$ cat src/rtl/temperature_sample_ctrl_pkg.sv
// Shared definitions for the greenhouse temperature sampling controller.
//   NR_SENSORS / DATA_W : sensor channel count and reading width
//   SUM_W               : accumulator, dividend, quotient and remainder width
//   CNT_W               : active-sensor count width
//   state_e             : sequencing FSM states
//   sensor_slice()      : extracts one reading from the packed sensor bus
package temp_pkg;

  localparam int unsigned NR_SENSORS = 5;
  localparam int unsigned DATA_W     = 8;
  localparam int unsigned SUM_W      = 16;
  localparam int unsigned CNT_W      = 8;
  localparam int unsigned IDX_W      = $clog2(NR_SENSORS);

  typedef enum logic [2:0] {
    IDLE,
    CAPTURE,
    ACCUM,
    DIVIDE,
    DONE
  } state_e;

  // Sensor k occupies bits [DATA_W*k +: DATA_W] of the packed bus.
  function automatic logic [DATA_W-1:0] sensor_slice(
    input logic [NR_SENSORS*DATA_W-1:0] data,
    input int unsigned                  k
  );
    return data[k*DATA_W +: DATA_W];
  endfunction

endpackage

$ cat src/rtl/temperature_sample_ctrl_if.sv
// Bus bundle between the temperature datapath/display stage and the
// sampling controller.
//   slave  : controller side (samples sensors, drives results)
//   master : environment side (drives sensors/requests, consumes results)
// Signals:
//   sensors_data_i  packed sensor readings, sensor k at [8k+7:8k]
//   sensors_en_i    per-sensor enable
//   start_i         manual sample request
//   auto_en_i       periodic sampling enable
//   busy_o          controller is not idle
//   valid_o         one-cycle strobe, new results present
//   temp_q_o        average quotient
//   temp_r_o        average remainder
//   nr_active_o     active sensor count of the last sample
//   no_sensor_o     last sample had no active sensor
//   overrun_o       periodic tick dropped because the controller was busy
interface temperature_sample_ctrl_if;
  import temp_pkg::*;

  logic [NR_SENSORS*DATA_W-1:0] sensors_data_i;
  logic [NR_SENSORS-1:0]        sensors_en_i;
  logic                         start_i;
  logic                         auto_en_i;
  logic                         busy_o;
  logic                         valid_o;
  logic [SUM_W-1:0]             temp_q_o;
  logic [SUM_W-1:0]             temp_r_o;
  logic [CNT_W-1:0]             nr_active_o;
  logic                         no_sensor_o;
  logic                         overrun_o;

  modport slave (
    input  sensors_data_i,
    input  sensors_en_i,
    input  start_i,
    input  auto_en_i,
    output busy_o,
    output valid_o,
    output temp_q_o,
    output temp_r_o,
    output nr_active_o,
    output no_sensor_o,
    output overrun_o
  );

  modport master (
    output sensors_data_i,
    output sensors_en_i,
    output start_i,
    output auto_en_i,
    input  busy_o,
    input  valid_o,
    input  temp_q_o,
    input  temp_r_o,
    input  nr_active_o,
    input  no_sensor_o,
    input  overrun_o
  );

endinterface

$ cat src/rtl/temperature_sample_ctrl_serial_divider.sv
// Restoring shift-subtract divider, one quotient bit per cycle, MSB first.
// Fixed latency: start_i loads the operands; done_o is high during the
// SUM_W-th iteration cycle, with quot_o/rem_o carrying that iteration's
// final result so the caller can register it on the same edge.
//   clk_i, rst_ni  clock, asynchronous active-low reset
//   start_i        load dividend/divisor and begin (divisor must be non-zero)
//   dividend_i     dividend
//   divisor_i      divisor
//   done_o         last iteration in progress, results valid
//   quot_o         quotient
//   rem_o          remainder
module serial_divider
  import temp_pkg::*;
(
  input  logic             clk_i,
  input  logic             rst_ni,
  input  logic             start_i,
  input  logic [SUM_W-1:0] dividend_i,
  input  logic [SUM_W-1:0] divisor_i,
  output logic             done_o,
  output logic [SUM_W-1:0] quot_o,
  output logic [SUM_W-1:0] rem_o
);

  localparam int unsigned ITER_W = $clog2(SUM_W);

  logic              run_q;
  logic [ITER_W-1:0] iter_q;
  logic [SUM_W-1:0]  quo_q;
  logic [SUM_W-1:0]  rem_q;
  logic [SUM_W-1:0]  dsr_q;

  logic [SUM_W:0]    rem_sh;
  logic              fits;
  logic [SUM_W-1:0]  rem_nx;
  logic [SUM_W-1:0]  quo_nx;

  // The dividend is shifted out of the quotient register as quotient bits
  // are shifted in, so one register serves both roles.
  always_comb begin
    rem_sh = {rem_q, quo_q[SUM_W-1]};
    fits   = (rem_sh >= {1'b0, dsr_q});
    rem_nx = fits ? SUM_W'(rem_sh - {1'b0, dsr_q}) : rem_sh[SUM_W-1:0];
    quo_nx = {quo_q[SUM_W-2:0], fits};
  end

  assign done_o = run_q && (iter_q == ITER_W'(SUM_W - 1));
  assign quot_o = quo_nx;
  assign rem_o  = rem_nx;

  always_ff @(posedge clk_i or negedge rst_ni) begin
    if (!rst_ni) begin
      run_q  <= 1'b0;
      iter_q <= '0;
      quo_q  <= '0;
      rem_q  <= '0;
      dsr_q  <= '0;
    end else if (start_i) begin
      run_q  <= 1'b1;
      iter_q <= '0;
      quo_q  <= dividend_i;
      rem_q  <= '0;
      dsr_q  <= divisor_i;
    end else if (run_q) begin
      quo_q  <= quo_nx;
      rem_q  <= rem_nx;
      iter_q <= iter_q + ITER_W'(1);
      if (done_o) begin
        run_q <= 1'b0;
      end
    end
  end

endmodule

$ cat src/rtl/temperature_sample_ctrl.sv
// Sequencing controller for the greenhouse temperature datapath.
// On a manual request or periodic tick it snapshots the sensor readings and
// enables, accumulates the enabled readings one per cycle, divides the sum
// by the active count, and presents quotient/remainder with a one-cycle
// valid strobe.
//   clk_i   system clock, rising edge
//   rst_ni  asynchronous active-low reset
//   bus     temperature_sample_ctrl_if.slave (sensors, requests, results)
// Parameter:
//   PERIOD  clock cycles between automatic samples (>= 32)
module temperature_sample_ctrl
  import temp_pkg::*;
#(
  parameter int unsigned PERIOD = 1000
) (
  input  logic                     clk_i,
  input  logic                     rst_ni,
  temperature_sample_ctrl_if.slave bus
);

  if (PERIOD < 32) begin : g_period_chk
    $error("temperature_sample_ctrl: PERIOD must be >= 32");
  end

  localparam int unsigned PER_W = $clog2(PERIOD);

  state_e                       state_q,     state_d;
  logic [IDX_W-1:0]             idx_q,       idx_d;
  logic [NR_SENSORS*DATA_W-1:0] snap_data_q, snap_data_d;
  logic [NR_SENSORS-1:0]        snap_en_q,   snap_en_d;
  logic [SUM_W-1:0]             sum_q,       sum_d;
  logic [CNT_W-1:0]             cnt_q,       cnt_d;
  logic [SUM_W-1:0]             res_q_q,     res_q_d;
  logic [SUM_W-1:0]             res_r_q,     res_r_d;
  logic [CNT_W-1:0]             nr_q,        nr_d;
  logic                         nosens_q,    nosens_d;
  logic                         ovr_q,       ovr_d;
  logic [PER_W-1:0]             per_q,       per_d;

  logic             tick;
  logic             div_start;
  logic             div_done;
  logic [SUM_W-1:0] div_divisor;
  logic [SUM_W-1:0] div_quot;
  logic [SUM_W-1:0] div_rem;

  // Period counter runs regardless of FSM state; held at zero when disabled.
  assign tick = bus.auto_en_i && (per_q == PER_W'(PERIOD - 1));

  always_comb begin
    per_d = '0;
    if (bus.auto_en_i) begin
      per_d = tick ? '0 : per_q + PER_W'(1);
    end
  end

  always_comb begin
    state_d     = state_q;
    idx_d       = idx_q;
    snap_data_d = snap_data_q;
    snap_en_d   = snap_en_q;
    sum_d       = sum_q;
    cnt_d       = cnt_q;
    res_q_d     = res_q_q;
    res_r_d     = res_r_q;
    nr_d        = nr_q;
    nosens_d    = nosens_q;
    div_start   = 1'b0;
    // A tick that lands while not idle is dropped and flagged.
    ovr_d       = tick && (state_q != IDLE);

    unique case (state_q)
      IDLE: begin
        if (bus.start_i || tick) begin
          state_d = CAPTURE;
        end
      end

      CAPTURE: begin
        snap_data_d = bus.sensors_data_i;
        snap_en_d   = bus.sensors_en_i;
        sum_d       = '0;
        cnt_d       = '0;
        idx_d       = '0;
        state_d     = ACCUM;
      end

      ACCUM: begin
        if (snap_en_q[idx_q]) begin
          sum_d = sum_q + SUM_W'(sensor_slice(snap_data_q, int'(idx_q)));
          cnt_d = cnt_q + CNT_W'(1);
        end
        // The divider is launched from the combinational sum/count so the
        // last channel's contribution is included without an extra cycle.
        if (idx_q == IDX_W'(NR_SENSORS - 1)) begin
          if (cnt_d == '0) begin
            res_q_d  = '0;
            res_r_d  = '0;
            nr_d     = '0;
            nosens_d = 1'b1;
            state_d  = DONE;
          end else begin
            div_start = 1'b1;
            state_d   = DIVIDE;
          end
        end else begin
          idx_d = idx_q + IDX_W'(1);
        end
      end

      DIVIDE: begin
        if (div_done) begin
          res_q_d  = div_quot;
          res_r_d  = div_rem;
          nr_d     = cnt_q;
          nosens_d = 1'b0;
          state_d  = DONE;
        end
      end

      DONE: begin
        state_d = IDLE;
      end

      default: begin
        state_d = IDLE;
      end
    endcase
  end

  assign div_divisor = SUM_W'(cnt_d);

  serial_divider u_div (
    .clk_i      (clk_i),
    .rst_ni     (rst_ni),
    .start_i    (div_start),
    .dividend_i (sum_d),
    .divisor_i  (div_divisor),
    .done_o     (div_done),
    .quot_o     (div_quot),
    .rem_o      (div_rem)
  );

  always_ff @(posedge clk_i or negedge rst_ni) begin
    if (!rst_ni) begin
      state_q     <= IDLE;
      idx_q       <= '0;
      snap_data_q <= '0;
      snap_en_q   <= '0;
      sum_q       <= '0;
      cnt_q       <= '0;
      res_q_q     <= '0;
      res_r_q     <= '0;
      nr_q        <= '0;
      nosens_q    <= 1'b0;
      ovr_q       <= 1'b0;
      per_q       <= '0;
    end else begin
      state_q     <= state_d;
      idx_q       <= idx_d;
      snap_data_q <= snap_data_d;
      snap_en_q   <= snap_en_d;
      sum_q       <= sum_d;
      cnt_q       <= cnt_d;
      res_q_q     <= res_q_d;
      res_r_q     <= res_r_d;
      nr_q        <= nr_d;
      nosens_q    <= nosens_d;
      ovr_q       <= ovr_d;
      per_q       <= per_d;
    end
  end

  assign bus.busy_o      = (state_q != IDLE);
  assign bus.valid_o     = (state_q == DONE);
  assign bus.temp_q_o    = res_q_q;
  assign bus.temp_r_o    = res_r_q;
  assign bus.nr_active_o = nr_q;
  assign bus.no_sensor_o = nosens_q;
  assign bus.overrun_o   = ovr_q;

endmodule

$ cat src/flat_wrapper.sv
// flat-port wrapper written by rule: the top's interface ports become plain ports
module temperature_sample_ctrl_flat import temp_pkg::*;
#(
  parameter int unsigned PERIOD = 1000
)
  (clk_i, rst_ni, bus_sensors_data_i, bus_sensors_en_i, bus_start_i, bus_auto_en_i, bus_busy_o, bus_valid_o, bus_temp_q_o, bus_temp_r_o, bus_nr_active_o, bus_no_sensor_o, bus_overrun_o);
  temperature_sample_ctrl_if bus_i ();
  input  logic clk_i;
  input  logic rst_ni;
  input wire logic [$bits(bus_i.sensors_data_i)-1:0] bus_sensors_data_i;
  input wire logic [$bits(bus_i.sensors_en_i)-1:0] bus_sensors_en_i;
  input wire logic [$bits(bus_i.start_i)-1:0] bus_start_i;
  input wire logic [$bits(bus_i.auto_en_i)-1:0] bus_auto_en_i;
  output wire logic [$bits(bus_i.busy_o)-1:0] bus_busy_o;
  output wire logic [$bits(bus_i.valid_o)-1:0] bus_valid_o;
  output wire logic [$bits(bus_i.temp_q_o)-1:0] bus_temp_q_o;
  output wire logic [$bits(bus_i.temp_r_o)-1:0] bus_temp_r_o;
  output wire logic [$bits(bus_i.nr_active_o)-1:0] bus_nr_active_o;
  output wire logic [$bits(bus_i.no_sensor_o)-1:0] bus_no_sensor_o;
  output wire logic [$bits(bus_i.overrun_o)-1:0] bus_overrun_o;
  assign bus_i.sensors_data_i = bus_sensors_data_i;
  assign bus_i.sensors_en_i = bus_sensors_en_i;
  assign bus_i.start_i = bus_start_i;
  assign bus_i.auto_en_i = bus_auto_en_i;
  assign bus_busy_o = bus_i.busy_o;
  assign bus_valid_o = bus_i.valid_o;
  assign bus_temp_q_o = bus_i.temp_q_o;
  assign bus_temp_r_o = bus_i.temp_r_o;
  assign bus_nr_active_o = bus_i.nr_active_o;
  assign bus_no_sensor_o = bus_i.no_sensor_o;
  assign bus_overrun_o = bus_i.overrun_o;
  temperature_sample_ctrl #(.PERIOD(PERIOD)) u_core (.clk_i(clk_i), .rst_ni(rst_ni), .bus(bus_i));
endmodule
$ cat config.mk
export PLATFORM = ihp-sg13g2
export DESIGN_NAME = temperature_sample_ctrl_flat
export DESIGN_NICKNAME = d
export VERILOG_FILES = /design/src/rtl/temperature_sample_ctrl_pkg.sv /design/src/rtl/temperature_sample_ctrl_if.sv /design/src/rtl/temperature_sample_ctrl_serial_divider.sv /design/src/rtl/temperature_sample_ctrl.sv /design/src/flat_wrapper.sv
export SDC_FILE = /design/constraint.sdc
export NUM_CORES = 1
export LEC_CHECK = 0
export ABC_AREA = 1
export BUFFER_PORTS_ARGS = -buffer_cell sg13g2_buf_2
export CAP_MARGIN = 5
export CORE_MARGIN = 18
export CORE_UTILIZATION = 37
export CTS_CLUSTER_SIZE = 6
export DETAILED_ROUTE_END_ITERATION = 7
export SLEW_MARGIN = 20
export SYNTH_ARGS = -nofsm -noshare
export SYNTH_HDL_FRONTEND = slang
export SYNTH_SLANG_ARGS = --single-unit
export TNS_END_PERCENT = 30
$ cat constraint.sdc
create_clock -name clk_i -period 2.6 [get_ports clk_i]
set_input_delay 0.52 -clock clk_i [delete_from_list [all_inputs] [get_ports clk_i]]
set_output_delay 0.52 -clock clk_i [all_outputs]
set_load 0.05 [all_outputs]
==> summary.md, run 1 <==
| Metric | Value |
|---|---|
| Dpl ws | 159 ps |
| FILL cells | between 2000 and 2500 |
| DRC violations left | 0 |
| Clock Skews | a little over 10 ps |
| Num CTS Buffers | 49 |
| Hold_buf cts | 0 |
| Synthesis-stage register bit count | approximately 170 |
| Initial antenna violation count | 0 |
| Non-filler cells in the finished layout | 1124 |
| Clock sink total | 172 |
| # rows | 53 |
| Max VDD drop | 0.0116 V |
| Core Area | 40300 um^2 |
| Pwr dens | 606 nW/um^2 |
| Net Count, Synth | 961 |
| Vias | 6591 |
| Post-detailed-routing wire length | 28700 um |
| WS Path Type | reg -> reg |
| Syn_area_per_cell | between 15 and 20 um^2 |
| GR Overflow Total | 0 |
| Die width | 238 um |
| Hold Crit Depth | 1 |
| Max transition margin | 0.790 |
| Effective utilization at floorplan | 0.374 |
| Cell area after layout | about 18000 um^2 |
| CP dominant cell by count | nand2_1 |
| Worst-path clk slew | 30 ps |
| Post-synth top area share | 0.559 |
| Crit path depth | 22 |
| Max Cap Viol | 0 |
| CP arrival | 2590 ps |
| CP Buf/Inv Count | 2 |
| Post-Syn Area | between 15000 and 20000 um^2 |
| Die area | 56600 um^2 |
| # port buffers | 92 |
| Final worst slack | 262 ps |
| N_diodes | 0 |
| CTS Root Buffer Type | buf_8 |
| Worst path required time | 2850 ps |
| Pin count of the biggest net entering global routing | 17 |
| Max-fanout violation count | 1 |
| Htree depth | 5 |
| Layout area overhead | 18.8% |
| I/O pins | 93 |
| Via-to-Cell Ratio | 5.86 |
| Post-DP HPWL | roughly 22000 um |
| Placed inst area | 16200 um^2 |
| Outcome | complete, but fails checks |
| Drt pass-1 iters | 4 |
| Dominant cells by area after synthesis | dfrbpq_1 (56%), nand2_1 (12%), mux2_1 (5.8%) |
| Antenna viol nets, final | 0 |
| Worst-Margin Slew | 527 ps |
| Slowest cell on crit path | dfrbpq_2 |
| Max incr delay on CP | 230 ps |
| Cell taking the most area after synthesis | dfrbpq_1 |
| Hold Crit Class | reg -> reg |
| Failing checks | fanout limit |
| Crit share post-route | 0.899 |
| Yosys cell types | 32 |
| Startpoint types | register |
| TritonCTS clock tree | done |
| Fmax | 0.428 GHz |
| Minimum clock period | 2340 ps |
| Leak | 1500 nW |
| Hold Fails Final Rpt | 0 |
| Mapped Cells | about 900 |
| Sequential cell area fraction in the yosys report | 0.559 |
| CTS Buffer Depth | 3 |
| Crit Path Max Fanout | 8 |
| Share of cells above drive strength 1 | 0.173 |
| Crit path max-delay family | simple AND/OR/NAND/NOR gates |
| DP Cell Count | 1050 |
| Tap Count | 0 |
| Clock latency at the later pin of the worst-skew pair | 370 ps |
| Overall routing resource usage | 0.0673 |
| Util after Layout | 0.444 |
| GPL Wtd Cong | 0.480 |
| WL/cell | around 26 um |
| Slew Limit Fails | 0 |
| Starting DRT DRC Count | 248 |
| Net count, final | 1163 |
| CP Cell Sequence | nand2_2 -> inv_2 -> buf_1 -> a22oi_1 -> nand2_1 -> nand2_1 -> nand2_1 -> xnor2_1 -> nand2_1 -> nand2_1 -> nand2_1 -> nand2_2 -> nand2_1 -> nand2_1 -> nand3_1 -> nand2_2 -> nand3_1 -> nor2b_2 -> nand2_2 -> nand2_1 -> nand3_1 -> nand2_1 |
| Warnings, synthesis | 1 |
| First-pass GRT wire length | about 46000 um |
| Setup violation total in the final timing report | 0 |
| R2R depth | 22 |
| Crit end category | register |
| Die Height | 238 um |
| Vias in the first global route | 6912 |
-- worst register-to-register path, stage delays in order, from the launching register on --
cell      delay [ps]
dfrbpq_2         230
nand2_2          100
inv_2             40
buf_1            180
a22oi_1           90
nand2_1           80
nand2_1           90
nand2_1           80
xnor2_1          110
nand2_1          100
nand2_1           80
nand2_1           70
nand2_2           50
nand2_1           50
nand2_1           50
nand3_1          140
nand2_2           80
nand3_1          170
nor2b_2          150
nand2_2           90
nand2_1           50
nand3_1           80
nand2_1           50
-- metrics by stage --
stage          power [mW]  setup TNS (ps)  hold WS [ps]
2_1_floorplan        7.26               0           246
3_3_place_gp         8.06               0           263
3_5_place_dp         8.11               0           271
4_1_cts              10.8               0           278
5_1_grt              11.4           -25.9           291
6_report             10.9               0           276
-- final timing paths --
kind | from | endpoint | slack (ps)
max | u_core.idx_q[1]$_DFFE_PN0P_ | u_core.u_div.quo_q[14]$_DFFE_PN0P_ | 260
min in group asynchronous | rst_ni | u_core.u_div.rem_q[2]$_DFFE_PN0P_ | 550
max in group asynchronous | rst_ni | u_core.snap_data_q[29]$_DFFE_PN0P_ | 1500
min reg2reg | u_core.per_q[0]$_DFF_PN0_ | u_core.per_q[0]$_DFF_PN0_ | 280
max reg2reg | u_core.idx_q[1]$_DFFE_PN0P_ | u_core.u_div.quo_q[14]$_DFFE_PN0P_ | 260
min | u_core.per_q[0]$_DFF_PN0_ | u_core.per_q[0]$_DFF_PN0_ | 280
-- timing repair --
action / 4_1_cts / 5_1_grt
endpoints found under the hold margin: 0 / 0
setup endpoints to repair: 0 / 78
resized for setup: 0 / 18
setup buffers: 0 / 13
-- registers in the layout, summed over array words and instances (netlist names), 3 cells and up --
| signal | count |
|---|---|
| u_core.bus.temp_r_o | 16 |
| u_core.u_div.rem_q | 16 |
| u_core.idx_q | 3 |
| u_core.u_div.iter_q | 4 |
| u_core.u_div.quo_q | 16 |
| u_core.cnt_q | 8 |
| u_core.bus.temp_q_o | 16 |
| u_core.snap_en_q | 5 |
| u_core.sum_q | 16 |
| u_core.snap_data_q | 40 |
| u_core.state_q | 3 |
| u_core.u_div.dsr_q | 8 |
| u_core.per_q | 10 |
| u_core.bus.nr_active_o | 8 |
-- power by group --
| part | internal [mW] | switching (mW) | total, mW |
|---|---|---|---|
| clock | 1.84 | 0.864 | 2.70 |
| sequential | 4.74 | 0.330 | 5.07 |
| combinational | 1.21 | 1.87 | 3.08 |
-- synthesized netlist by cell type (all sizes together) --
cell / n
nor2: 55
o21ai: 62
dfrbpq: 172
nor2b: 18
and2: 6
nand3b: 2
nand4: 5
nor3: 31
nand3: 52
a22oi: 21
and4: 1
nand2: 246
mux2: 48
buf: 34
inv: 89
a21oi: 33
xor2: 2
nand2b: 10
xnor2: 21
nor4: 2
a21o: 2
-- kinds of logic (layout without fill, tap and decap cells) --
logic type      Yosys count  in the layout  share of synthesized area
buf+inv                 123            335                     0.0572
flops                   172            172                      0.559
simple gates            428            428                      0.229
compound gates          118            118                     0.0751
xor+xnor                 23             23                     0.0222
mux                      48             48                     0.0578
-- cell type report --
cell class,count,area [um^2],share of cell area
sequential,172,8430,0.471
multi-input combinational,617,5800,0.324
timing repair buffer,185,1610,0.0900
clock buffer,49,1500,0.0840
inverter,89,501,0.0280
clock inverter,12,65.3,0.00365
-- metal layers --
metal / up-vias / wire length, um / track usage
Metal5: - / 0 / 0
Metal4: 0 / 377 / 0
Metal3: 81 / 13000 / 0.110
Metal2: 2982 / 15300 / 0.165
Metal1: 3528 / - / -
-- cell usage in the layout, fill, tap and decap left out --
master,instances
nand2b_2,1
buf_4,2
nand3_1,52
nor4_1,2
o21ai_1,62
and4_1,1
xnor2_1,21
nor2b_1,16
nor3_2,2
a21oi_2,3
nor2_1,44
a21o_1,2
nor2b_2,2
dfrbpq_2,2
nand4_1,5
buf_1,75
buf_2,104
nor3_1,29
nand2_1,237
buf_8,37
a21oi_1,30
a22oi_1,21
inv_4,2
mux2_1,48
buf_16,16
inv_1,96
dfrbpq_1,170
nor2_2,11
nand2_2,9
inv_2,3
and2_1,6
xor2_1,2
nand2b_1,9
nand3b_1,2
(Power assumes the default switching activity.)
==> run 2, diff against run 1 <==
--- a/config.mk
+++ b/config.mk
@@ -10,6 +10,7 @@
 export CAP_MARGIN = 5
 export CORE_MARGIN = 18
 export CORE_UTILIZATION = 37
+export CTS_BUF_LIST = sg13g2_buf_4
 export CTS_CLUSTER_SIZE = 6
 export DETAILED_ROUTE_END_ITERATION = 7
 export SLEW_MARGIN = 20
==> run 2 against run 1 <==
  * The run still ends with fanout limit unresolved
  * Sequential share of layout area up 2.5 points
  * Power down 13%
  * Core utilization down 2.3 points
  * Worst hold slack better by 7.2 ps
  * Design area down 5.1%
  * Cell count down 0.80%
  * Register-to-register slack about the same
  * Count of clock-buffer cells in the layout unchanged
  * Critical endpoint is now u_core.u_div.rem_q[15]$_DFFE_PN0P_
  * Via count down 1.2%
  * Sequential power about the same
==> summary.md, run 2 (same netlist as run 1, synthesis figures left out) <==
| Metric | Value |
|---|---|
| Die width | around 240 um |
| Vias | approximately 6500 |
| Most frequent cells in the layout | nand2_1 (237), dfrbpq_1 (171), buf_2 (102) |
| Most flops, register | u_core.snap_data_q |
| Max transition margin | 0.781 |
| Clock Skews | 13.7 ps |
| GPL Wtd Cong | 0.480 |
| Crit share post-route | 0.899 |
| N_diodes | 0 |
| Starting DRT DRC Count | 237 |
| WL/cell | 25.5 um |
| Routed length on Metal4 | 317 um |
| First-pass GRT wire length | roughly 45000 um |
| Pin count of the biggest net entering global routing | 17 |
| Hold Crit Class | reg -> reg |
| Slowest cell on crit path | nor2_1 |
| Overall routing resource usage | 0.0667 |
| Hold Fails Final Rpt | 0 |
| Clock latency at the later pin of the worst-skew pair | roughly 400 ps |
| Drt pass-1 iters | 4 |
| DRC violations left | 0 |
| GR Overflow Total | 0 |
| Design Power | 9.44 mW |
| Die Height | approximately 240 um |
| Clock sink total | 172 |
| Initial antenna violation count | 0 |
| Die area | 56600 um^2 |
| Pwr dens | 555 nW/um^2 |
| CP arrival | 2610 ps |
| Antenna viol nets, final | 0 |
| Crit Path Max Fanout | 8 |
| Worst path required time | approximately 2900 ps |
| # port buffers | 92 |
| Worst-path clk slew | 50 ps |
| Max Cap Viol | 0 |
| Vias in the first global route | slightly below 7000 |
| Hold_buf cts | 0 |
| Max reg flops | 40 |
| Setup violation total in the final timing report | 0 |
| Worst hold margin | 283 ps |
| Failing checks | fanout limit |
| Via-to-Cell Ratio | 5.84 |
| Post-detailed-routing wire length | 28500 um |
| Core Area | just over 40000 um^2 |
| Outcome | complete, but fails checks |
| # rows | 53 |
| Commonest non-fill, non-tap cell in the layout | nand2_1 |
| CTS Buffer Depth | 3 |
| Metal3 WL | 13100 um |
| Crit end category | register |
| Share of cells above drive strength 1 | 0.167 |
| Max-fanout violation count | 1 |
| Worst-Margin Slew | 548 ps |
| WS Path Type | reg -> reg |
| Htree depth | 5 |
| CP dominant cell by count | nor2_2 |
| Net count, final | between 1000 and 1500 |
| Tap Count | 0 |
| Leak | 1530 nW |
| Post-DP HPWL | 22000 um |
| I/O pins | 93 |
| Num CTS Buffers | 49 |
| Slew Limit Fails | 0 |
| Effective utilization at floorplan | 0.374 |
| Fmax | 0.428 GHz |
| Startpoint types | register |
| Max incr delay on CP | 250 ps |
| Max VDD drop | 0.0115 V |
| Metal2 wire length | 15000 um |
| Minimum clock period | 2340 ps |
| Layout area overhead | 12.8% |
| Placed inst area | ~16000 um^2 |
| Cell area after layout | 17000 um^2 |
| CP Cell Sequence | inv_1 -> nor2_2 -> a22oi_1 -> a21oi_1 -> a21oi_2 -> nor2_2 -> nand3_1 -> nor2_2 -> nand2_2 -> xnor2_1 -> nor3_1 -> a21oi_1 -> nor2_2 -> nor2_2 -> nor2_1 -> buf_4 -> nand2_1 -> nand2_1 |
| CTS Root Buffer Type | buf_4 |
| TritonCTS clock tree | done |
[run 2: cell types whose count changed in the layout (fill, tap and decap cells not counted), moves of 2 or more]
cell,before,now
buf_1,75,71
buf_16,16,0
buf_2,104,102
buf_4,2,50
buf_8,37,2
[run 2: report_power, final]
part	switching, mW	internal, mW	total, mW
registers	0.331	4.73	5.06
clock network	0.661	0.703	1.37
logic	1.84	1.17	3.02
[run 2: worst paths after layout]
kind | slack [ps] | from | depth (start not counted) | to
max | 260 | u_core.idx_q[0]$_DFFE_PN0P_ | 18 | u_core.u_div.rem_q[15]$_DFFE_PN0P_
min | 280 | u_core.per_q[0]$_DFF_PN0_ | 1 | u_core.per_q[0]$_DFF_PN0_
max reg2reg | 260 | u_core.idx_q[0]$_DFFE_PN0P_ | 18 | u_core.u_div.rem_q[15]$_DFFE_PN0P_
min reg2reg | 280 | u_core.per_q[0]$_DFF_PN0_ | 1 | u_core.per_q[0]$_DFF_PN0_
max in group asynchronous | 1520 | rst_ni | 4 | u_core.snap_data_q[0]$_DFFE_PN0P_
min in group asynchronous | 510 | rst_ni | 2 | u_core.u_div.rem_q[2]$_DFFE_PN0P_
[run 2: per-stage QoR]
stage | setup TNS (ps) | std cells | worst slack, ps | utilization
after floorplan | 0 | 912 | 607 | -
after global placement | 0 | 1050 | 244 | 0.401
after detailed placement | 0 | 1050 | 159 | 0.401
after CTS | 0 | 1111 | 144 | 0.421
after global routing | -2.68 | 1115 | -2.58 | 0.422
final | 0 | 1115 | 263 | 0.422
[run 2: final cells by class]
class / count / area, um^2
Timing Repair Buffer: 176 / 1500
Multi-Input combinational cell: 617 / 5790
Clock buffer: 49 / 711
Inverter: 89 / 501
Clock inverter: 12 / 65.3
Sequential cell: 172 / 8430
Fill cell: 2488 / 23300
[run 2: per-layer routing]
layer | vias up | track usage | share of wire
Metal1 | 3507 | - | -
Metal3 | 63 | 0.111 | 0.46
Metal5 | - | 0 | 0
Metal2 | 2944 | 0.161 | 0.53
Metal4 | 0 | 0.000457 | 0.011
[run 2: repair_timing]
| action | 4_1_cts | 5_1_grt |
|---|---|---|
| setup buffers | 0 | 4 |
| endpoints found under the setup margin | 0 | 66 |
| resized for setup | 0 | 11 |
[run 2: worst max-delay path: cells and delay by family, from the launching register on]
kind                      cells  cell delay (ps)
AOI/OAI and AO/OA             4              360
xor gates and xnor gates      1              110
buffers and inverters         2              290
DFF                           1              240
and+or+nand+nor              11             1190
==> run 3, diff against run 2 <==
--- a/config.mk
+++ b/config.mk
@@ -8,11 +8,14 @@
 export ABC_AREA = 1
 export BUFFER_PORTS_ARGS = -buffer_cell sg13g2_buf_2
 export CAP_MARGIN = 5
+export CELL_PAD_IN_SITES_DETAIL_PLACEMENT = 1
+export CELL_PAD_IN_SITES_GLOBAL_PLACEMENT = 1
 export CORE_MARGIN = 18
 export CORE_UTILIZATION = 37
 export CTS_BUF_LIST = sg13g2_buf_4
-export CTS_CLUSTER_SIZE = 6
+export CTS_CLUSTER_SIZE = 7
 export DETAILED_ROUTE_END_ITERATION = 7
+export PLACE_DENSITY_LB_ADDON = 0.1
 export SLEW_MARGIN = 20
 export SYNTH_ARGS = -nofsm -noshare
 export SYNTH_HDL_FRONTEND = slang
==> run 3 against run 2 <==
  * The flow still finishes with violations (fanout limit)
  * Combinational power grew 4%
  * Register-to-register slack hardly changed
  * Die area is the same
  * Worst hold slack got worse by 10 ps
==> summary.md, run 3 (same netlist as run 1, synthesis figures left out) <==
| Metric | Value |
|---|---|
| # port buffers | 92 |
| Drt pass-1 iters | 4 |
| CP arrival | 2610 ps |
| Clock latency at the later pin of the worst-skew pair | 400 ps |
| Worst r2r src | u_core.idx_q[1]$_DFFE_PN0P_ |
| Vias in the first global route | 7304 |
| # rows | 53 |
| Most flops, register | u_core.snap_data_q |
| Vias | ~6500 |
| WL/cell | 26.9 um |
| Pwr dens | between 500 and 600 nW/um^2 |
| WS Path Type | reg -> reg |
| Metal2 wire length | roughly 16000 um |
| Net count, final | 1177 |
| Worst path required time | 2880 ps |
| DP Cell Count | 1053 |
| Outcome | complete, but fails checks |
| Metal3 WL | 14600 um |
| HP Start | u_core.per_q[0]$_DFF_PN0_ |
| Core Area | 40300 um^2 |
| Pin count of the biggest net entering global routing | 17 |
| GR Overflow Total | 0 |
| Worst-Margin Slew | 607 ps |
| Util after Layout | 0.428 |
| Via-to-Cell Ratio | ~5.7 |
| I/O pins | 93 |
| Num CTS Buffers | 49 |
| Layout area overhead | 14.4% |
| Slew Limit Fails | 0 |
| Max transition margin | 0.758 |
| Post-detailed-routing wire length | 30700 um |
| CTS Buffer Depth | 3 |
| Clock Skews | 13.0 ps |
| Share of cells above drive strength 1 | 0.176 |
| Leak | 1420 nW |
| Setup violation total in the final timing report | 0 |
| Minimum clock period | ~2300 ps |
| Most frequent cells in the layout | nand2_1 (238), dfrbpq_1 (170), buf_2 (109) |
| Failing checks | fanout limit |
| Clock sink total | 172 |
| Crit share post-route | 0.899 |
| Effective utilization at floorplan | 0.374 |
| First-pass GRT wire length | 48500 um |
| Crit Path Max Fanout | 8 |
| Fmax | ~0.43 GHz |
| Tap Count | 0 |
| Hold_buf cts | 0 |
| Die width | 238 um |
| N_diodes | 0 |
| Design Power | 9.57 mW |
| Worst-path clk slew | 50 ps |
| GPL Wtd Cong | 0.471 |
| Routed length on Metal4 | ~140 um |
| Htree depth | 5 |
| Starting DRT DRC Count | between 200 and 300 |
| CTS Root Buffer Type | buf_4 |
| Non-filler cells in the finished layout | 1138 |
| Slowest cell on crit path | dfrbpq_2 |
| Commonest non-fill, non-tap cell in the layout | nand2_1 |
| Post-DP HPWL | 23500 um |
| Startpoint types | register |
| TritonCTS clock tree | done |
| Overall routing resource usage | 0.0722 |
| R2R depth | 22 |
| Die area | 56600 um^2 |
| Max reg flops | 40 |
| Die Height | ~240 um |
| Hold Fails Final Rpt | 0 |
| Hold Crit Depth | 1 |
| Max VDD drop | ~0.0088 V |
| Setup_tns | 0 ps |
| Antenna viol nets, final | 0 |
| Critical Path Start | u_core.idx_q[1]$_DFFE_PN0P_ |
| Max-fanout violation count | 1 |
| Hold Crit Class | reg -> reg |
| DRC violations left | 0 |
| CP dominant cell by count | nor2_2 |
| Max incr delay on CP | 240 ps |
| Crit end category | register |
| Max Cap Viol | 0 |
| Initial antenna violation count | 0 |
| CP Cell Sequence | inv_1 -> nor2_2 -> a22oi_1 -> a21oi_2 -> a21oi_2 -> nor2_2 -> nand3_1 -> nor2_2 -> nand4_1 -> buf_2 -> xnor2_1 -> nand2_1 -> nand2b_2 -> nor2_2 -> nor2_2 -> buf_8 -> buf_1 -> nor2_2 -> buf_2 -> buf_8 -> nand2_1 -> nand3_1 |
run 3: changes by cell type in the layout (fill, tap and decap cells not counted), moves of 2 or more:
cell,before,now
buf_8,2,5
buf_2,102,109
buf_1,71,84
a21oi_2,3,5
a21oi_1,30,28
run 3: timing repair:
| item | in CTS | in global routing |
|---|---|---|
| setup buffers | 0 | 24 |
| endpoints found under the setup margin | 0 | 88 |
| hold endpoints to repair | 0 | 0 |
| gates resized for setup | 0 | 27 |
run 3: critical path, delay by kind of cell, from the launching register on:
kind | cells | cell delay, ps
and+or+nand+nor | 12 | 1080
buffers and inverters | 6 | 560
DFF | 1 | 240
AOI/OAI and AO/OA | 3 | 240
xor gates and xnor gates | 1 | 90
run 3: area by class of cell:
type	instances	area, um^2
flip-flops and latches	172	8430
clock inverters	12	65.3
multi-input cells	617	5810
inverters	89	501
repair buffers	199	1730
fillers	2817	23000
clock buffers	49	711
run 3: path summary, 6_finish.rpt:
| path | end | slack (ps) |
|---|---|---|
| min reg2reg | u_core.per_q[0]$_DFF_PN0_ | 270 |
| min in group asynchronous | u_core.bus.temp_r_o[12]$_DFFE_PN0P_ | 500 |
| min | u_core.per_q[0]$_DFF_PN0_ | 270 |
| max in group asynchronous | u_core.snap_data_q[9]$_DFFE_PN0P_ | 1560 |
| max reg2reg | u_core.u_div.quo_q[8]$_DFFE_PN0P_ | 260 |
| max | u_core.u_div.quo_q[8]$_DFFE_PN0P_ | 260 |
run 3: through the flow:
stage	cell area, um^2	worst slack (ps)	hold WS, ps
after detailed placement	16200	49.7	266
after floorplan	15100	607	246
after global placement	16200	175	262
after CTS	16900	10.3	267
final	17200	262	273
after global routing	17200	-11.9	251
run 3: per-layer routing:
layer   GRT usage  share of wire  up-vias
Metal1          -              -     3550
Metal2      0.165           0.52     2952
Metal3      0.127           0.48       25
Metal4          0         0.0044        0
Metal5          0              0        -
run 3: power breakdown:
part | internal [mW] | total [mW] | switching (mW)
Clock | 0.703 | 1.38 | 0.673
Combinational | 1.24 | 3.14 | 1.90
Sequential | 4.73 | 5.05 | 0.325
